This run uses the ASAP7 PDK with modified .lib files. The gates' delay, capacitance and power values were changed, so the results differ from those of the original ASAP7. The other PDK files (.lef, .gds, wire RC) are unchanged.

==> src/rtl/switch_conditioner.sv <==
// Slide-switch conditioner: synchroniser + counter debounce FSM producing a clean level, edge pulses and core run/halt.
// Optional single-step pushbutton path enabled by defining SWITCH_STEP_EN.

module switch_conditioner_deb #(
  parameter int unsigned SYNC_STAGES     = 2,
  parameter int unsigned DEBOUNCE_CYCLES = 1250000
) (
  input  logic clock,
  input  logic reset,
  input  logic raw_i,
  output logic level_o,
  output logic rise_o,
  output logic fall_o,
  output logic busy_o,
  output logic level_nxt_c,
  output logic rise_nxt_c
);

  localparam int unsigned     CNT_W    = $clog2(DEBOUNCE_CYCLES + 1);
  localparam logic [CNT_W-1:0] CNT_LAST = CNT_W'(DEBOUNCE_CYCLES - 1);

  typedef enum logic [1:0] {
    IDLE_LO = 2'd0,
    CHK_HI  = 2'd1,
    IDLE_HI = 2'd2,
    CHK_LO  = 2'd3
  } state_e;

  logic [SYNC_STAGES-1:0] sync_q;
  logic                   sync;
  state_e                 state_q, state_d;
  logic [CNT_W-1:0]       cnt_q, cnt_d;
  logic                   level_q, level_d;
  logic                   rise_q, rise_d;
  logic                   fall_q, fall_d;
  logic                   busy_q, busy_d;

  assign sync = sync_q[SYNC_STAGES-1];

  // State, counter, synchroniser and registered outputs
  always_ff @(posedge clock) begin
    if (!reset) begin
      sync_q  <= '0;
      state_q <= IDLE_LO;
      cnt_q   <= '0;
      level_q <= 1'b0;
      rise_q  <= 1'b0;
      fall_q  <= 1'b0;
      busy_q  <= 1'b0;
    end else begin
      sync_q  <= {sync_q[SYNC_STAGES-2:0], raw_i};
      state_q <= state_d;
      cnt_q   <= cnt_d;
      level_q <= level_d;
      rise_q  <= rise_d;
      fall_q  <= fall_d;
      busy_q  <= busy_d;
    end
  end

  // Any reversion while checking drops back to the idle state without a pulse
  always_comb begin
    state_d = state_q;
    cnt_d   = cnt_q;
    level_d = level_q;
    rise_d  = 1'b0;
    fall_d  = 1'b0;
    unique case (state_q)
      IDLE_LO: begin
        if (sync) begin
          state_d = CHK_HI;
          cnt_d   = '0;
        end
      end
      CHK_HI: begin
        if (!sync) begin
          state_d = IDLE_LO;
        end else if (cnt_q == CNT_LAST) begin
          state_d = IDLE_HI;
          level_d = 1'b1;
          rise_d  = 1'b1;
        end else begin
          cnt_d = cnt_q + CNT_W'(1);
        end
      end
      IDLE_HI: begin
        if (!sync) begin
          state_d = CHK_LO;
          cnt_d   = '0;
        end
      end
      CHK_LO: begin
        if (sync) begin
          state_d = IDLE_HI;
        end else if (cnt_q == CNT_LAST) begin
          state_d = IDLE_LO;
          level_d = 1'b0;
          fall_d  = 1'b1;
        end else begin
          cnt_d = cnt_q + CNT_W'(1);
        end
      end
      default: state_d = IDLE_LO;
    endcase
    busy_d = (state_d == CHK_HI) || (state_d == CHK_LO);
  end

  assign level_o     = level_q;
  assign rise_o      = rise_q;
  assign fall_o      = fall_q;
  assign busy_o      = busy_q;
  assign level_nxt_c = level_d;
  assign rise_nxt_c  = rise_d;

endmodule

module switch_conditioner #(
  parameter int unsigned SYNC_STAGES     = 2,
  parameter int unsigned DEBOUNCE_CYCLES = 1250000
) (
  input  logic clock,
  input  logic reset,
  input  logic switch_raw,
`ifdef SWITCH_STEP_EN
  input  logic step_raw,
`endif
  output logic switch_level,
  output logic switch_rise,
  output logic switch_fall,
  output logic busy,
  output logic hold
);

  logic sw_level_nxt;
  logic sw_rise_nxt_unused;
  logic hold_q, hold_d;

  switch_conditioner_deb #(
    .SYNC_STAGES    (SYNC_STAGES),
    .DEBOUNCE_CYCLES(DEBOUNCE_CYCLES)
  ) u_sw_deb (
    .clock      (clock),
    .reset      (reset),
    .raw_i      (switch_raw),
    .level_o    (switch_level),
    .rise_o     (switch_rise),
    .fall_o     (switch_fall),
    .busy_o     (busy),
    .level_nxt_c(sw_level_nxt),
    .rise_nxt_c (sw_rise_nxt_unused)
  );

`ifdef SWITCH_STEP_EN
  logic st_rise_nxt;
  logic st_level_unused, st_rise_unused, st_fall_unused, st_busy_unused, st_level_nxt_unused;

  switch_conditioner_deb #(
    .SYNC_STAGES    (SYNC_STAGES),
    .DEBOUNCE_CYCLES(DEBOUNCE_CYCLES)
  ) u_step_deb (
    .clock      (clock),
    .reset      (reset),
    .raw_i      (step_raw),
    .level_o    (st_level_unused),
    .rise_o     (st_rise_unused),
    .fall_o     (st_fall_unused),
    .busy_o     (st_busy_unused),
    .level_nxt_c(st_level_nxt_unused),
    .rise_nxt_c (st_rise_nxt)
  );

  // A step grant releases the core for the single cycle the debounced step rise is registered
  assign hold_d = sw_level_nxt & ~st_rise_nxt;
`else
  assign hold_d = sw_level_nxt;
`endif

  always_ff @(posedge clock) begin
    if (!reset) begin
      hold_q <= 1'b0;
    end else begin
      hold_q <= hold_d;
    end
  end

  assign hold = hold_q;

endmodule
==> config.mk <==
export PLATFORM = asap7
export DESIGN_NAME = switch_conditioner
export DESIGN_NICKNAME = d
export VERILOG_FILES = /design/src/rtl/switch_conditioner.sv
export SDC_FILE = /design/constraint.sdc
export NUM_CORES = 1
export LEC_CHECK = 0
export ABC_AREA = 0
export BUFFER_PORTS_ARGS = -buffer_cell BUFx3_ASAP7_75t_R
export CAP_MARGIN = 20
export CORE_ASPECT_RATIO = 0.9
export CORE_MARGIN = 0.75
export CORE_UTILIZATION = 46
export CORNER = TC
export DETAILED_ROUTE_END_ITERATION = 6
export SYNTH_ARGS = -nofsm -noshare
export SYNTH_HDL_FRONTEND = slang
export SYNTH_SLANG_ARGS = --single-unit
export TC_NLDM_LIB_FILES = /design/modified/asap7sc7p5t_AO_RVT_TT_nldm_211120.lib /design/modified/asap7sc7p5t_INVBUF_RVT_TT_nldm_220122.lib /design/modified/asap7sc7p5t_OA_RVT_TT_nldm_211120.lib /design/modified/asap7sc7p5t_SIMPLE_RVT_TT_nldm_211120.lib /design/modified/asap7sc7p5t_SEQ_RVT_TT_nldm_220123.lib
==> constraint.sdc <==
# times in ps, capacitances in fF
create_clock -name clock -period 560 [get_ports clock]
set_input_delay 28 -clock clock [delete_from_list [all_inputs] [get_ports clock]]
set_output_delay 28 -clock clock [all_outputs]
set_load 10 [all_outputs]
==> asap7_excerpts/config.mk <==
# Excerpt of asap7/config.mk
# A value set with ?= is a default, which the design's own settings replace.
export DONT_USE_CELLS          = *x1p*_ASAP7* *xp*_ASAP7*
export DONT_USE_CELLS          += SDF* ICG*
export IO_PLACER_H             ?= M4
export IO_PLACER_V             ?= M5
export MIN_ROUTING_LAYER       ?= M2
export MIN_CLK_ROUTING_LAYER   ?= M4
export MAX_ROUTING_LAYER       ?= M7
==> asap7_excerpts/tech.lef <==
# Excerpt of asap7/lef/asap7_tech_1x_201209.lef
LAYER M1
  TYPE ROUTING ;
  DIRECTION VERTICAL ;
  PITCH 0.036 ;
  WIDTH 0.018 ;
END M1
LAYER M2
  TYPE ROUTING ;
  DIRECTION HORIZONTAL ;
  WIDTH 0.018 ;
  PITCH 0.045 0.036 ;
END M2
LAYER M3
  TYPE ROUTING ;
  DIRECTION VERTICAL ;
  PITCH 0.036 ;
  WIDTH 0.018 ;
END M3
LAYER M4
  TYPE ROUTING ;
  DIRECTION HORIZONTAL ;
  PITCH 0.048 ;
  WIDTH 0.024 ;
END M4
LAYER M5
  TYPE ROUTING ;
  DIRECTION VERTICAL ;
  PITCH 0.048 ;
  WIDTH 0.024 ;
END M5
LAYER M6
  TYPE ROUTING ;
  DIRECTION HORIZONTAL ;
  PITCH 0.064 ;
  WIDTH 0.032 ;
END M6
LAYER M7
  TYPE ROUTING ;
  DIRECTION VERTICAL ;
  PITCH 0.064 ;
  WIDTH 0.032 ;
  TYPE ROUTING ;
  DIRECTION VERTICAL ;
END M7
# Excerpt of asap7/lef/asap7sc7p5t_28_R_1x_220121a.lef
SITE asap7sc7p5t
  CLASS CORE ;
  SIZE 0.054 BY 0.270 ;
END asap7sc7p5t
==> asap7_excerpts/setRC.tcl <==
# Excerpt of asap7/setRC.tcl
# Resistance in kohm and capacitance in fF, per um of wire. Final timing uses extracted values instead.
set_layer_rc -layer M2 -resistance 4.62311E-02 -capacitance 1.84542E-01
set_layer_rc -layer M3 -resistance 3.63251E-02 -capacitance 1.53955E-01
set_layer_rc -layer M4 -resistance 2.03083E-02 -capacitance 1.89434E-01
set_layer_rc -layer M5 -resistance 1.93005E-02 -capacitance 1.71593E-01
set_layer_rc -layer M6 -resistance 1.18619E-02 -capacitance 1.76146E-01
set_layer_rc -layer M7 -resistance 1.25311E-02 -capacitance 1.47030E-01
set_wire_rc -signal -resistance 3.23151E-02 -capacitance 1.73323E-01
set_wire_rc -clock -resistance 5.13971E-02 -capacitance 1.44549E-01
==> asap7_excerpts/modified/cells.lib <==
/* modified .lib: these are not the original PDK's values */
/* Excerpt of the modified library that the flow read. Cells: for some kinds of gate, the type with
   the most total area after synthesis (run 1). Some cells of the worst setup path after synthesis
   (run 1) are included. Delay tables are given for some arcs of that path, cut to the rows and
   columns near its slews and loads. Where several tables fit an arc's edges, the slowest sets its
   delay; tables that set no delay on this path are left out. Further tables are examples, with
   their first few index points only. All files have the units and conditions of the first. Other
   cells, attributes and tables are omitted. */
/* /design/modified/asap7sc7p5t_AO_RVT_TT_nldm_211120.lib (modified) */
library (asap7sc7p5t_AO_RVT_TT_nldm_211120) {
  delay_model : table_lookup;
  capacitive_load_unit (1,ff);
  leakage_power_unit : "1pW";
  time_unit : "1ps";
  voltage_unit : "1V";
  nom_voltage : 0.7;
  lu_table_template (delay_template_7x7_x1) {
    variable_1 : input_net_transition;
    variable_2 : total_output_net_capacitance;
  }
  cell (AO21x1_ASAP7_75t_R) {
    area : 0.08748;
    leakage_power () {
      value : 97.0664;
    }
    pin (Y) {
      direction : output;
      function : "(A1 * A2) + (B)";
    }
    pin (A1) {
      direction : input;
      capacitance : 0.556025;
    }
    pin (A2) {
      direction : input;
      capacitance : 0.57002;
    }
    pin (B) {
      direction : input;
      capacitance : 0.570737;
    }
  }
  cell (AO31x2_ASAP7_75t_R) {
    area : 0.23328;
    pin (Y) {
      direction : output;
      function : "(A1 * A2 * A3) + (B)";
      timing () {
        related_pin : "A3";
        timing_sense : positive_unate;
        timing_type : combinational;
        cell_rise (delay_template_7x7_x1) {
          index_1 ("40, 80");
          index_2 ("1.44, 2.88, 5.76");
          values ( \
            "41.6617, 47.412, 57.3934", \
            "48.5446, 54.4582, 64.5702" \
          );
        }
      }
    }
    pin (A1) {
      direction : input;
      capacitance : 1.10756;
    }
    pin (A2) {
      direction : input;
      capacitance : 1.03094;
    }
    pin (A3) {
      direction : input;
      capacitance : 1.02065;
    }
    pin (B) {
      direction : input;
      capacitance : 0.911775;
    }
  }
}
/* /design/modified/asap7sc7p5t_INVBUF_RVT_TT_nldm_220122.lib (modified) */
library (asap7sc7p5t_INVBUF_RVT_TT_nldm_211120) {
  lu_table_template (delay_template_7x7_x1) {
    variable_1 : input_net_transition;
    variable_2 : total_output_net_capacitance;
  }
  power_lut_template (power_template_7x7_x1) {
    variable_1 : input_transition_time;
    variable_2 : total_output_net_capacitance;
  }
  cell (BUFx2_ASAP7_75t_R) {
    area : 0.0729;
    leakage_power () {
      value : 61.3917;
    }
    pin (Y) {
      direction : output;
      function : "A";
    }
    pin (A) {
      direction : input;
      capacitance : 0.544965;
    }
  }
  cell (BUFx6f_ASAP7_75t_R) {
    area : 0.1458;
    pin (Y) {
      direction : output;
      function : "A";
      timing () {
        related_pin : "A";
        timing_sense : positive_unate;
        timing_type : combinational;
        cell_fall (delay_template_7x7_x1) {
          index_1 ("20, 40");
          index_2 ("2.88, 5.76, 11.52");
          values ( \
            "32.9536, 36.3923, 42.2324", \
            "42.2742, 45.8836, 51.9265" \
          );
        }
      }
    }
    pin (A) {
      direction : input;
      capacitance : 1.22693;
    }
  }
  cell (INVx1_ASAP7_75t_R) {
    area : 0.04374;
    leakage_power () {
      value : 28.1373;
    }
    pin (Y) {
      direction : output;
      function : "!A";
      timing () {
        related_pin : "A";
        timing_sense : negative_unate;
        timing_type : combinational;
        cell_rise (delay_template_7x7_x1) {
          index_1 ("5, 10, 20");
          index_2 ("0.72, 1.44");
          values ( \
            "9.53187, 13.5809", \
            "12.0051, 16.0299", \
            "15.9986, 21.0707" \
          );
        }
      }
      internal_power () {
        related_pin : "A";
        rise_power (power_template_7x7_x1) {
          index_1 ("5, 10");
          index_2 ("0.72, 1.44");
          values ( \
            "0.211542, 0.217077", \
            "0.202252, 0.207474" \
          );
        }
      }
    }
    pin (A) {
      direction : input;
      capacitance : 0.626127;
    }
  }
}
/* /design/modified/asap7sc7p5t_OA_RVT_TT_nldm_211120.lib (modified) */
library (asap7sc7p5t_OA_RVT_TT_nldm_211120) {
  lu_table_template (delay_template_7x7_x1) {
    variable_1 : input_net_transition;
    variable_2 : total_output_net_capacitance;
  }
  power_lut_template (power_template_7x7_x1) {
    variable_1 : input_transition_time;
    variable_2 : total_output_net_capacitance;
  }
  cell (OA211x2_ASAP7_75t_R) {
    area : 0.11664;
    pin (Y) {
      direction : output;
      function : "(A1 * B * C) + (A2 * B * C)";
      timing () {
        related_pin : "B";
        timing_sense : positive_unate;
        timing_type : combinational;
        when : "(A1 * !A2 * C)";
        cell_rise (delay_template_7x7_x1) {
          index_1 ("5, 10, 20, 40");
          index_2 ("1.44, 2.88");
          values ( \
            "29.0323, 33.5103", \
            "30.4124, 34.8857", \
            "32.9955, 37.4667", \
            "38.0972, 42.486" \
          );
        }
      }
    }
    pin (A1) {
      direction : input;
      capacitance : 0.429521;
    }
    pin (A2) {
      direction : input;
      capacitance : 0.454879;
    }
    pin (B) {
      direction : input;
      capacitance : 0.346555;
    }
    pin (C) {
      direction : input;
      capacitance : 0.35592;
    }
  }
  cell (OAI21x1_ASAP7_75t_R) {
    area : 0.11664;
    leakage_power () {
      value : 68.6416;
    }
    pin (Y) {
      direction : output;
      function : "(!A1 * !A2) + (!B)";
      internal_power () {
        related_pin : "B";
        when : "(!A1 * A2)";
        rise_power (power_template_7x7_x1) {
          index_1 ("5, 10, 20");
          index_2 ("0.72, 1.44, 2.88");
          values ( \
            "0.561026, 0.567052, 0.576734", \
            "0.544685, 0.555598, 0.559564", \
            "0.537583, 0.540773, 0.553354" \
          );
        }
      }
    }
    pin (A1) {
      direction : input;
      capacitance : 0.978912;
    }
    pin (A2) {
      direction : input;
      capacitance : 0.838197;
    }
    pin (B) {
      direction : input;
      capacitance : 1.10061;
    }
  }
}
/* /design/modified/asap7sc7p5t_SIMPLE_RVT_TT_nldm_211120.lib (modified) */
library (asap7sc7p5t_SIMPLE_RVT_TT_nldm_211120) {
  lu_table_template (delay_template_7x7_x1) {
    variable_1 : input_net_transition;
    variable_2 : total_output_net_capacitance;
  }
  cell (AND3x1_ASAP7_75t_R) {
    area : 0.08748;
    leakage_power () {
      value : 72.5472;
    }
    pin (Y) {
      direction : output;
      function : "(A * B * C)";
      timing () {
        related_pin : "A";
        timing_sense : positive_unate;
        timing_type : combinational;
        cell_rise (delay_template_7x7_x1) {
          index_1 ("5, 10, 20");
          index_2 ("0.72, 1.44");
          values ( \
            "22.3413, 26.1993", \
            "23.663, 27.5693", \
            "26.5864, 30.3804" \
          );
        }
      }
    }
    pin (A) {
      direction : input;
      capacitance : 0.55437;
    }
    pin (B) {
      direction : input;
      capacitance : 0.519834;
    }
    pin (C) {
      direction : input;
      capacitance : 0.519153;
    }
  }
  cell (NAND2x1_ASAP7_75t_R) {
    area : 0.08748;
    leakage_power () {
      value : 59.3031;
    }
    pin (Y) {
      direction : output;
      function : "(!A) + (!B)";
      timing () {
        related_pin : "A";
        timing_sense : negative_unate;
        timing_type : combinational;
        cell_rise (delay_template_7x7_x1) {
          index_1 ("5, 10, 20");
          index_2 ("0.72, 1.44");
          values ( \
            "16.4996, 21.2127", \
            "19.2271, 24.0949", \
            "25.0436, 29.8197" \
          );
        }
      }
    }
    pin (A) {
      direction : input;
      capacitance : 0.940674;
    }
    pin (B) {
      direction : input;
      capacitance : 0.940814;
    }
  }
  cell (NOR3x1_ASAP7_75t_R) {
    area : 0.16038;
    leakage_power () {
      value : 74.0119;
    }
    pin (Y) {
      direction : output;
      function : "(!A * !B * !C)";
      timing () {
        related_pin : "B";
        timing_sense : negative_unate;
        timing_type : combinational;
        cell_rise (delay_template_7x7_x1) {
          index_1 ("40, 80");
          index_2 ("1.44, 2.88, 5.76");
          values ( \
            "42.2647, 55.1682, 77.5426", \
            "51.8813, 68.0504, 94.6462" \
          );
        }
      }
    }
    pin (A) {
      direction : input;
      capacitance : 1.18426;
    }
    pin (B) {
      direction : input;
      capacitance : 1.15039;
    }
    pin (C) {
      direction : input;
      capacitance : 1.11168;
    }
  }
  cell (OR3x1_ASAP7_75t_R) {
    area : 0.08748;
    leakage_power () {
      value : 54.3326;
    }
    pin (Y) {
      direction : output;
      function : "(A) + (B) + (C)";
    }
    pin (A) {
      direction : input;
      capacitance : 0.721641;
    }
    pin (B) {
      direction : input;
      capacitance : 0.674736;
    }
    pin (C) {
      direction : input;
      capacitance : 0.675085;
    }
  }
  cell (OR5x1_ASAP7_75t_R) {
    area : 0.11664;
    pin (Y) {
      direction : output;
      function : "(A) + (B) + (C) + (D) + (E)";
      timing () {
        related_pin : "E";
        timing_sense : positive_unate;
        timing_type : combinational;
        cell_fall (delay_template_7x7_x1) {
          index_1 ("10, 20, 40, 80");
          index_2 ("2.88, 5.76");
          values ( \
            "68.2542, 82.1318", \
            "70.4583, 84.3337", \
            "74.2421, 88.1157", \
            "80.1304, 94.1316" \
          );
        }
      }
    }
    pin (A) {
      direction : input;
      capacitance : 0.630326;
    }
    pin (B) {
      direction : input;
      capacitance : 0.572994;
    }
    pin (C) {
      direction : input;
      capacitance : 0.570967;
    }
    pin (D) {
      direction : input;
      capacitance : 0.571736;
    }
    pin (E) {
      direction : input;
      capacitance : 0.617252;
    }
  }
  cell (XNOR2x2_ASAP7_75t_R) {
    area : 0.16038;
    leakage_power () {
      value : 122.999;
    }
    pin (Y) {
      direction : output;
      function : "(A * B) + (!A * !B)";
      timing () {
        related_pin : "A";
        timing_sense : positive_unate;
        timing_type : combinational;
        when : "B";
        cell_rise (delay_template_7x7_x1) {
          index_1 ("5, 10, 20");
          index_2 ("1.44, 2.88, 5.76");
          values ( \
            "28.8239, 33.6883, 42.0421", \
            "30.3436, 35.2075, 43.5629", \
            "33.3028, 38.1505, 46.4748" \
          );
        }
      }
    }
    pin (A) {
      direction : input;
      capacitance : 0.924022;
    }
    pin (B) {
      direction : input;
      capacitance : 0.893331;
    }
  }
}
/* /design/modified/asap7sc7p5t_SEQ_RVT_TT_nldm_220123.lib (modified) */
library (asap7sc7p5t_SEQ_RVT_TT_nldm_220123) {
  lu_table_template (delay_template_7x7) {
    variable_1 : input_net_transition;
    variable_2 : total_output_net_capacitance;
  }
  power_lut_template (passive_power_template_7x1) {
    variable_1 : input_transition_time;
  }
  cell (DFFHQNx1_ASAP7_75t_R) {
    area : 0.2916;
    leakage_power () {
      value : 114.868;
    }
    pin (QN) {
      direction : output;
      function : "IQN";
      timing () {
        related_pin : "CLK";
        timing_sense : non_unate;
        timing_type : rising_edge;
        cell_fall (delay_template_7x7) {
          index_1 ("5, 10, 20");
          index_2 ("0.72, 1.44");
          values ( \
            "72.1804, 80.5003", \
            "74.9451, 83.2627", \
            "80.1467, 88.4666" \
          );
        }
      }
    }
    pin (CLK) {
      direction : input;
      capacitance : 0.488978;
      internal_power () {
        when : "(!D * !QN)";
        fall_power (passive_power_template_7x1) {
          index_1 ("5, 10");
          values ( \
            "0.987, 0.981097" \
          );
        }
      }
    }
    pin (D) {
      direction : input;
      capacitance : 0.575587;
    }
    ff (IQN,IQNN) {
      clocked_on : "CLK";
      next_state : "!D";
    }
  }
}
(results with the modified .lib)
# Use of the excerpt's cells after synthesis (run 1)
# synth_cell_usage
cell,count,area_um2
DFFHQNx1,28,8.165
OAI21x1,10,1.166
INVx1,23,1.006
BUFx2,13,0.948
OA211x2,8,0.933
AND3x1,9,0.787
OR3x1,9,0.787
OR5x1,5,0.583
AO21x1,6,0.525
AO31x2,2,0.467
NOR3x1,2,0.321
XNOR2x2,2,0.321
NAND2x1,3,0.262
BUFx6f,1,0.146
other types (20),53,5.745
all cells,174,22.162

# Cell delays on the worst setup path before layout (run 1)
# No wires, ideal clock.
# synth_launch
kind,register to register
launch_clk_at_ps,0.0
# synth_arcs
cell,pins,edge_in_out,input_transition_ps,fanout,load_cap_fF,cell_delay_ps
DFFHQNx1,CLK to QN,rise to fall,0.0,1,1.23,75.3
BUFx6f,A to Y,fall to fall,36.7,7,5.07,43.5
OR4x1,A to Y,fall to fall,17.7,2,1.29,44.0
OR5x1,E to Y,fall to fall,22.3,5,3.77,75.2
NOR3x1,B to Y,fall to rise,44.4,3,2.10,49.4
AO31x2,A3 to Y,rise to rise,59.5,1,0.35,40.6
OA211x2,B to Y,rise to rise,15.1,1,0.64,29.3
BUFx3,A to Y,rise to rise,12.1,1,0.58,25.4
# synth_path_end
t_arrival_ps,382.6
required_ps,528.2
setup_slack_ps,145.6

(results with the modified .lib)
==> results.md, run 1 <==
* Initial Utilization at 0.469
* Number of global-route vias before repair at 1429
* Clock sinks at 28
* Pwr/cell area at 5860 nW/um2
* N_diodes at 0
* Die area at 71.3 um2
* CTS buffer count at 3
* Via density at 6.92
* Outcome: finished, final reports clean
* DRT antenna net count at 0
* Ys async rst share at 0
* Worst-path clk slew at 74 ps
* Hold-fix buffers, CTS at 5
* CP required at 632 ps
* Worst skew pair latency at 84 ps
* #FFs+latches synth at 28
* Tightest Pin Transition at 132 ps
* Switching Power at 21.6 uW
* YS warnings at 1
* Setup CP Type: reg2reg
* Most frequent cells in the layout: DFFHQNx1 (28), INVx1 (23), OAI21x1 (10)
* CTS max path bufs at 2
* Post-Route Setup TNS at 0 ps
* WHS Path Cells at 3
* FP Rows at 24
* R2R Path Start: u_sw_deb.cnt_q[0]$_SDFFE_PN0P_
* DRC Markers at 0
* Final wirelength at 384 um
* Setup Buffers After CTS at 0
* Sequential-to-total area share from yosys stat at 0.368
* M2 WL at 157 um
* Max VDD drop at 1120 uV
* Worst Hold Class: in2reg
* Worst-path cell chain: OR4x2, NOR2x2, AO31x2, AO21x1, AO33x2
* Reg2reg end: u_sw_deb.cnt_q[6]$_SDFFE_PN0P_
* Pin count of the biggest net entering global routing at 22
* Fmax at 2160 MHz
* Fin. max-slew vios at 0
* Synth unique cells at 34
* M4 wire length at 35 um
* Top-Level Pins at 8
* Die Span X at 8.82 um
* Syn_nets at 177
* Max-Cap Viols at 0
* First-iteration detailed-routing DRC count at 41
* Compound-Gate Fraction of Synth Area at 0.232
* Routability cong. at 0.527
* Die Y at 8.08 um
* Setup violators final at 0
* Crit path max fanout at 21
* Vias at 1522
* Fraction of layout cells with a size suffix above 1 at 0.297
* Core Area at 47.2 um2
* Simple-Gate Fraction of Synth Area at 0.274
* Endpoint of the worst hold path: u_sw_deb.cnt_q[5]$_SDFFE_PN0P_
* Dpl hpwl at 271 um
* Worst Setup Start Kind: register
* Part of the cycle the worst path needs at 0.826
* Post-Syn Instances at 174
* Post-synthesis xor/xnor area fraction at 0.0145
* Sequential power share at 0.746
* Post-synth top flop: DFFHQNx1
* RSZ-0062 raised after global routing: false
* Reg2Reg Setup Slack at 97 ps
* Filler cells at 245
* Min-delay src: reset
* CTS Root Cell: BUFx2
* Largest family of logic cells by synthesized area: simple AND/OR/NAND/NOR gates
* Combinational group share of total power at 0.053
* Post-synthesis adder-cell area fraction at 0
* Wire per inst at 1.75 um
* Min Tclk post-route at 463 ps
* Syn Area/Cell at 0.127 um2
* Worst Reg-to-Reg Cells at 5
* Area of the mapped netlist at 22.2 um2
* Fin. Hold Viols at 0
* Leakage Power at 0.0114 uW
* Max_slew headroom at 0.588
* Most common cell after layout, fill and taps aside: DFFHQNx1
* Sw Share at 0.157
* I/O Buffers at 7
* Global-route wire length before repair at 642 um
* Pint at 115 uW
* Worst path slowest cell: DFFHQNx1
* Synthesis-to-finish area growth at 5.46%
* WL M3 at 188 um
* Clock Power Share at 0.201
* CTS resizes at 0
* CP peak stage delay at 132 ps
* NumNets Final at 177
* CP endpoint kind: register
* TritonRoute pass-1 iters at 2
* Hold_ws at 17.5 ps
* CTS tree: done
* Gr usage total at 0.0705
* WP data arrival at 535 ps
* # H-tree levels at 1
* Grt ovf at 0
* Final Skew at 8.59 ps
per-layer routing:
metal  track usage  share of wire
M2           0.168           0.41
M3           0.140           0.49
M4          0.0222          0.091
M5         0.00903         0.0052
M6               0              0
M7               0              0
cell usage after synthesis, types with 4 or more instances:
| master | count | area (um2) |
|---|---|---|
| INVx1 | 23 | 1.01 |
| OR2x2 | 4 | 0.350 |
| BUFx2 | 13 | 0.948 |
| AO21x1 | 6 | 0.525 |
| OA21x2 | 6 | 0.612 |
| AND5x1 | 4 | 0.467 |
| OR4x1 | 5 | 0.510 |
| AND4x1 | 6 | 0.612 |
| OR3x1 | 9 | 0.787 |
| AND3x1 | 9 | 0.787 |
| DFFHQNx1 | 28 | 8.16 |
| OA211x2 | 8 | 0.933 |
| AND2x2 | 8 | 0.700 |
| OAI21x1 | 10 | 1.17 |
| OR5x1 | 5 | 0.583 |
final cells by class:
type | instances | area [um2] | share of cell area
flip-flops and latches | 28 | 8.16 | 0.349
clock buffers | 3 | 0.219 | 0.00936
multi-input cells | 105 | 11.5 | 0.494
inverters | 24 | 1.06 | 0.0455
repair buffers | 12 | 0.977 | 0.0418
well taps | 48 | 1.40 | 0.0599
worst max-delay path: cells and delay by family, from the launching register on:
family	cells	cell delay, ps
AND/OR/NAND/NOR	2	123
flip-flops	1	132
AO/OA/AOI/OAI	3	192
worst max-delay path by stage:
stage                              startpoint                              end  slack, ps
3_5_place_dp   u_sw_deb.cnt_q[0]$_SDFFE_PN0P_   u_sw_deb.cnt_q[6]$_SDFFE_PN0P_        106
6_report       u_sw_deb.cnt_q[0]$_SDFFE_PN0P_   u_sw_deb.cnt_q[6]$_SDFFE_PN0P_         97
3_3_place_gp   u_sw_deb.cnt_q[0]$_SDFFE_PN0P_   u_sw_deb.cnt_q[6]$_SDFFE_PN0P_        113
4_1_cts        u_sw_deb.cnt_q[0]$_SDFFE_PN0P_   u_sw_deb.cnt_q[6]$_SDFFE_PN0P_         97
5_1_grt        u_sw_deb.cnt_q[0]$_SDFFE_PN0P_   u_sw_deb.cnt_q[6]$_SDFFE_PN0P_         83
2_1_floorplan  u_sw_deb.cnt_q[8]$_SDFFE_PN0P_  u_sw_deb.cnt_q[19]$_SDFFE_PN0P_        146
sequential cells by signal, summed over array words and instances, names as in the netlist:
register,flops
u_sw_deb.cnt_q,21
u_sw_deb.state_q,2
u_sw_deb.sync_q,2
u_sw_deb.fall_o,1
u_sw_deb.level_o,1
u_sw_deb.rise_o,1
power groups by stage:
stage               Combinational (uW)  Clock (uW)  Sequential [uW]
floorplan                         5.86           0              107
global placement                  6.21           0              107
detailed placement                6.27           0              107
CTS                               7.21        27.8              102
global route                      7.53        29.6              102
finish                            7.21        27.6              102
cells by family (layout without fill, tap and decap cells):
family                 after synthesis  count (layout)
flip-flops                          28              28
XOR/XNOR                             2               2
AND/OR/NAND/NOR                     61              61
AO/OA/AOI/OAI                       42              42
buffers and inverters               41              39
through the flow:
stage / total power [uW] / cells / worst slack (ps) / cell area, um2 / util
3_3_place_gp: 113 / 212 / 113 / 22.8 / 0.482
3_5_place_dp: 113 / 212 / 106 / 22.8 / 0.482
6_report: 137 / 220 / 97.3 / 23.4 / 0.495
5_1_grt: 140 / 220 / 82.8 / 23.4 / 0.495
4_1_cts: 137 / 220 / 96.9 / 23.4 / 0.495
2_1_floorplan: 112 / 174 / 146 / 22.2 / -
No activity file was read; power rests on OpenSTA's default activity.
==> run 2, diff against run 1 <==
PLACE_DENSITY = 0.67   (was unset)
clock period = 395 ps   (was 560 ps; I/O delays follow)
(results with the modified .lib)
==> results.md, run 2 (synthesized netlist as in run 1, its figures left out) <==
* Vias at 1719 (was 1522)
* Initial Utilization at 0.469 (unchanged)
* Die area at 71.3 um2 (unchanged)
* WL M3 at 209 um (was 188 um)
* Filler cells at 246 (was 245)
* Min Tclk post-route at 411 ps (was 463 ps)
* Via density at 6.79 (was 6.92)
* TritonRoute pass-1 iters at 2 (unchanged)
* CTS max path bufs at 2 (unchanged)
* Clock Power Share at 0.213 (was 0.201)
* CP endpoint kind: register (unchanged)
* Synthesis-to-finish area growth at 20.3% (was 5.46%)
* Fmax at 2430 MHz (was 2160 MHz)
* Global-route wire length before repair at 690 um (was 642 um)
* Post-Route Setup TNS at -21.6 ps (was 0 ps)
* Sequential power share at 0.718 (was 0.746)
* Top-Level Pins at 8 (unchanged)
* Failing checks: negative setup slack
* Combinational group share of total power at 0.069 (was 0.053)
* Pin count of the biggest net entering global routing at 17 (was 22)
* Worst Hold Class: in2reg (unchanged)
* Most common cell after layout, fill and taps aside: BUFx3 (was DFFHQNx1)
* WP data arrival at 476 ps (was 535 ps)
* Worst Path Buf+Inv at 0 (unchanged)
* Number of global-route vias before repair at 1558 (was 1429)
* M2 WL at 168 um (was 157 um)
* I/O Buffers at 7 (unchanged)
* CTS tree: done (unchanged)
* Largest regs: u_sw_deb.cnt_q: 21 flops, u_sw_deb.state_q: 2 flops, u_sw_deb.sync_q: 2 flops (unchanged)
* Outcome: finished with violations (was finished, final reports clean)
* Reg2Reg Setup Slack at -16 ps (was 97 ps)
* Worst-path clk slew at 80 ps (was 74 ps)
* Max reg flops at 21 (unchanged)
* # H-tree levels at 1 (unchanged)
* CTS Root Cell: BUFx2 (unchanged)
* NumNets Final at 209 (was 177)
* Core Area at 47.2 um2 (unchanged)
* Worst skew pair latency at 88 ps (was 84 ps)
* CTS buffer count at 3 (unchanged)
* Routability cong. at 0.573 (was 0.527)
* Fin. Hold Viols at 0 (unchanged)
* First-iteration detailed-routing DRC count at 50 (was 41)
* Grt ovf at 0 (unchanged)
* Max_slew headroom at 0.748 (was 0.588)
* Post-place instance area at 25.1 um2 (was 22.8 um2)
* Die Y at 8.08 um (unchanged)
* Fraction of layout cells with a size suffix above 1 at 0.424 (was 0.297)
* Fin. max-slew vios at 0 (unchanged)
* Worst path slowest cell: DFFHQNx1 (unchanged)
* Layout Cells excl Fill at 253 (was 220)
* Worst Setup Start Kind: register (unchanged)
* Max VDD drop at 2070 uV (was 1120 uV)
* DRT antenna net count at 0 (unchanged)
* Leakage Power at 0.0145 uW (was 0.0114 uW)
* DP Cell Count at 236 (was 212)
* M4 wire length at 49 um (was 35 um)
* Pwr/cell area at 7570 nW/um2 (was 5860 nW/um2)
* Final Skew at 10.2 ps (was 8.59 ps)
* Part of the cycle the worst path needs at 1.04 (was 0.826)
* Pre-CTS WS at 0.375 ps (was 106 ps)
* Switching Power at 33.0 uW (was 21.6 uW)
* Setup violators final at 3 (was 0)
* Sw Share at 0.163 (was 0.157)
* Crit-path leading delay family: simple AND/OR/NAND/NOR gates (was compound AO/OA/AOI/OAI gates)
* Pint at 169 uW (was 115 uW)
* Wire per inst at 1.71 um (was 1.75 um)
* Setup CP Type: reg2reg (unchanged)
* Min setup slack post-route at -16.2 ps (was 97.3 ps)
* N_diodes at 0 (unchanged)
* Die Span X at 8.82 um (unchanged)
* Clock sinks at 28 (unchanged)
* Final wirelength at 433 um (was 384 um)
* CP peak stage delay at 126 ps (was 132 ps)
* Largest Register: u_sw_deb.cnt_q (unchanged)
* Hold_ws at 5.13 ps (was 17.5 ps)
* Tightest Pin Transition at 80.5 ps (was 132 ps)
* Max-Cap Viols at 0 (unchanged)
* Crit path max fanout at 5 (was 21)
* FP Rows at 24 (unchanged)
* Dpl hpwl at 317 um (was 271 um)
* CP required at 460 ps (was 632 ps)
* Gr usage total at 0.0748 (was 0.0705)
* DRC Markers at 0 (unchanged)
* Final instance area at 26.7 um2 (was 23.4 um2)
* Worst-path cell chain: OR4x1, OR5x2, OR5x1, AO21x1, AOI211x1 (was OR4x2, NOR2x2, AO31x2, AO21x1, AO33x2)
* RSZ-0062 raised after global routing: true (was false)
* Most frequent cells in the layout: BUFx3 (36), DFFHQNx1 (28), INVx1 (22) (was DFFHQNx1 (28), INVx1 (23), OAI21x1 (10))
[run 2: cell types whose count changed in the layout (fill, tap and decap cells not counted), sizes merged]
cell and change:
OA31 +1, INV +1, BUF +31
[run 2: worst paths after layout]
kind / depth (start not counted) / start / endpoint
setup / recovery: 5 / u_sw_deb.cnt_q[8]$_SDFFE_PN0P_ / u_sw_deb.cnt_q[17]$_SDFFE_PN0P_
setup reg to reg: 5 / u_sw_deb.cnt_q[8]$_SDFFE_PN0P_ / u_sw_deb.cnt_q[17]$_SDFFE_PN0P_
hold reg to reg: 1 / u_sw_deb.sync_q[0]$_SDFF_PN0_ / u_sw_deb.sync_q[1]$_SDFF_PN0_
hold / removal: 4 / reset / u_sw_deb.sync_q[1]$_SDFF_PN0_
[run 2: power by group through the flow]
stage | sequential [uW] | combinational, uW | clock, uW
5_1_grt | 145 | 14.3 | 45.7
2_1_floorplan | 151 | 8.72 | 0
6_report | 145 | 13.9 | 43.1
3_3_place_gp | 151 | 11.5 | 0
3_5_place_dp | 151 | 11.6 | 0
4_1_cts | 145 | 13.5 | 43.3
[run 2: repair_timing]
item,CTS,global route
setup buffers,4,3
endpoints found under the setup margin,5,7
pin swaps,6,6
hold buffers,5,0
cloned,0,1
gates resized for setup,1,1
hold endpoints to repair,11,0
[run 2: per-layer routing]
layer | share of wire | vias to the layer above | global-route usage
M1 | - | 683 | -
M5 | 0.014 | 0 | 0.00903
M3 | 0.48 | 110 | 0.151
M2 | 0.39 | 913 | 0.176
M4 | 0.11 | 13 | 0.0239
M6 | 0 | 0 | 0
M7 | 0 | - | 0
[run 2: final cells by class]
cell class | count | area, um2 | share of cell area
clock buffer | 3 | 0.219 | 0.00820
multi-input combinational | 106 | 11.9 | 0.447
clock inverter | 1 | 0.0729 | 0.00273
sequential | 28 | 8.16 | 0.306
timing repair buffer | 43 | 3.81 | 0.143
inverter | 24 | 1.09 | 0.0410
tap | 48 | 1.40 | 0.0525
[run 2: worst min-delay path, delay by kind of cell]
kind	cells	cell delay [ps]
buffers and inverters	3	88
AND/OR/NAND/NOR	1	23
[run 2: metrics by stage]
stage / power, uW / util
2_1_floorplan: 160 / -
5_1_grt: 205 / 0.565
4_1_cts: 202 / 0.554
6_report: 202 / 0.565
3_5_place_dp: 163 / 0.531
3_3_place_gp: 162 / 0.531
==> run 3, diff against run 2 <==
CORE_UTILIZATION = 45   (was 46)
PLACE_DENSITY = 0.66   (was 0.67)
(results with the modified .lib)
==> results.md, run 3 (synthesized netlist as in run 1, its figures left out) <==
* Min setup slack post-route at -11.5 ps (was -16.2 ps)
* Most common cell after layout, fill and taps aside: BUFx3 (unchanged)
* N_diodes at 0 (unchanged)
* Grt ovf at 0 (unchanged)
* PnR Total Power at 203 uW (was 202 uW)
* Clock sinks at 28 (unchanged)
* Synthesis-to-finish area growth at 24.1% (was 20.3%)
* Die Span X at 8.90 um (was 8.82 um)
* DRC Markers at 0 (unchanged)
* I/O Buffers at 7 (unchanged)
* Final wirelength at 454 um (was 433 um)
* FP Rows at 24 (unchanged)
* CP endpoint kind: register (unchanged)
* Outcome: finished with violations (unchanged)
* CTS buffer count at 3 (unchanged)
* Most frequent cells in the layout: BUFx3 (40), DFFHQNx1 (28), INVx1 (23) (was BUFx3 (36), DFFHQNx1 (28), INVx1 (22))
* Number of global-route vias before repair at 1653 (was 1558)
* Min Tclk post-route at 407 ps (was 411 ps)
* Final Skew at 10.9 ps (was 10.2 ps)
* WP data arrival at 472 ps (was 476 ps)
* Reg2Reg Setup Slack at -12 ps (was -16 ps)
* Vias at 1769 (was 1719)
* Crit path max fanout at 7 (was 5)
* CTS Root Cell: BUFx2 (unchanged)
* Die area at 72.6 um2 (was 71.3 um2)
* M2 WL at 182 um (was 168 um)
* Fraction of layout cells with a size suffix above 1 at 0.437 (was 0.424)
* CTS tree: done (unchanged)
* DRT antenna net count at 0 (unchanged)
* Core Area at 47.6 um2 (was 47.2 um2)
* Setup CP Type: reg2reg (unchanged)
* Max-Cap Viols at 0 (unchanged)
* Worst skew pair latency at 88 ps (about the same)
* Pre-CTS WS at -9.82 ps (was 0.375 ps)
* Endpoint of the worst hold path: u_sw_deb.sync_q[0]$_SDFF_PN0_ (was u_sw_deb.sync_q[1]$_SDFF_PN0_)
* Setup violators final at 6 (was 3)
* Fin. max-slew vios at 0 (unchanged)
* # H-tree levels at 1 (unchanged)
* Post-place instance area at 25.0 um2 (was 25.1 um2)
* Tightest Pin Transition at 82.7 ps (was 80.5 ps)
* Gr usage total at 0.0779 (was 0.0748)
* Dpl hpwl at 325 um (was 317 um)
* Max Used Layer: M5 (unchanged)
* CP required at 461 ps (was 460 ps)
* Final instance area at 27.5 um2 (was 26.7 um2)
* Via density at 6.78 (was 6.79)
* Worst Setup Start Kind: register (unchanged)
* Global-route wire length before repair at 720 um (was 690 um)
* Wire per inst at 1.74 um (was 1.71 um)
* Pwr/cell area at 7400 nW/um2 (was 7570 nW/um2)
* Min-delay src: switch_raw (was reset)
* RSZ-0062 raised after global routing: true (unchanged)
* WL M3 at 226 um (was 209 um)
* Fmax at 2460 MHz (was 2430 MHz)
* Max reg flops at 21 (unchanged)
* Pin count of the biggest net entering global routing at 17 (unchanged)
* Largest Register: u_sw_deb.cnt_q (unchanged)
* CTS max path bufs at 2 (unchanged)
* Fin. Hold Viols at 0 (unchanged)
* Worst-path clk slew at 83 ps (was 80 ps)
* Failing checks: negative setup slack (unchanged)
* Top-Level Pins at 8 (unchanged)
* Max VDD drop at 2290 uV (was 2070 uV)
* Largest regs: u_sw_deb.cnt_q: 21 flops, u_sw_deb.state_q: 2 flops, u_sw_deb.sync_q: 2 flops (unchanged)
* Worst Reg-to-Reg Cells at 5 (unchanged)
* Part of the cycle the worst path needs at 1.03 (was 1.04)
* Reg2reg end: u_sw_deb.cnt_q[6]$_SDFFE_PN0P_ (was u_sw_deb.cnt_q[17]$_SDFFE_PN0P_)
* Die Y at 8.16 um (was 8.08 um)
* M4 wire length at 39 um (was 49 um)
* NumNets Final at 217 (was 209)
* Leakage Power at 0.0154 uW (was 0.0145 uW)
* Max_slew headroom at 0.742 (was 0.748)
* WHS Path Cells at 5 (was 4)
* First-iteration detailed-routing DRC count at 36 (was 50)
* R2R Path Start: u_sw_deb.cnt_q[3]$_SDFFE_PN0P_ (was u_sw_deb.cnt_q[8]$_SDFFE_PN0P_)
* Routability cong. at 0.568 (was 0.573)
* Initial Utilization at 0.466 (was 0.469)
* TritonRoute pass-1 iters at 4 (was 2)
* Worst Hold Class: in2reg (unchanged)
## run 3: repair_timing
item,CTS,global route
gates resized for setup,2,1
gates cloned,2,0
hold buffers,5,1
pin swaps,8,10
setup endpoints to repair,12,17
hold endpoints to repair,11,1
setup buffers,8,6
## run 3: worst max-delay path by stage
stage / start / endpoint / slack (ps) / depth (start not counted)
finish: u_sw_deb.cnt_q[3]$_SDFFE_PN0P_ / u_sw_deb.cnt_q[6]$_SDFFE_PN0P_ / -12 / 5
global route: u_sw_deb.cnt_q[3]$_SDFFE_PN0P_ / u_sw_deb.cnt_q[6]$_SDFFE_PN0P_ / -20 / 5
CTS: u_sw_deb.cnt_q[8]$_SDFFE_PN0P_ / u_sw_deb.cnt_q[18]$_SDFFE_PN0P_ / -9 / 7
detailed placement: u_sw_deb.cnt_q[8]$_SDFFE_PN0P_ / u_sw_deb.cnt_q[17]$_SDFFE_PN0P_ / -10 / 5
global placement: u_sw_deb.cnt_q[8]$_SDFFE_PN0P_ / u_sw_deb.cnt_q[17]$_SDFFE_PN0P_ / -2 / 5
floorplan: u_sw_deb.cnt_q[0]$_SDFFE_PN0P_ / u_sw_deb.cnt_q[19]$_SDFFE_PN0P_ / -11 / 6
## run 3: area by class of cell
type / instances / area, um2
inverter: 24 / 1.08
multi-input combinational: 106 / 11.9
clock inverter: 1 / 0.0729
fill: 264 / 20.1
timing repair buffer: 51 / 4.67
clock buffer: 3 / 0.219
tap: 48 / 1.40
sequential: 28 / 8.16
## run 3: per-layer routing
metal / GRT usage / vias up
M7: 0 / -
M6: 0 / 0
M4: 0.0184 / 9
M5: 0.0102 / 0
M3: 0.158 / 88
M2: 0.188 / 973
M1: - / 699
## run 3: stage by stage
step                      cells  TNS, ps  hold WS (ps)  utilization
after floorplan             174    -40.8          20.7            -
after global placement      235    -1.94          44.5        0.525
after detailed placement    235    -12.1          44.8        0.525
after CTS                   254    -33.9         0.933        0.565
after global routing        261     -127          8.10        0.578
final                       261    -43.8          13.1        0.578
## run 3: worst max-delay path, stage by stage, from the launching register on
cell and delay (ps):
DFFHQNx1 113, OR4x2 74, NOR2x2 38, AO31x2 69, AO21x1 41, AO33x2 48
## run 3: power breakdown
part | leakage (uW) | internal, uW | total, uW | switching, uW
combinational | 0.0121 | 9.02 | 14.9 | 5.87
clock | 0.000134 | 16.2 | 43.7 | 27.5
sequential | 0.00307 | 144 | 145 | 0.397
total | 0.0154 | 170 | 203 | 33.8
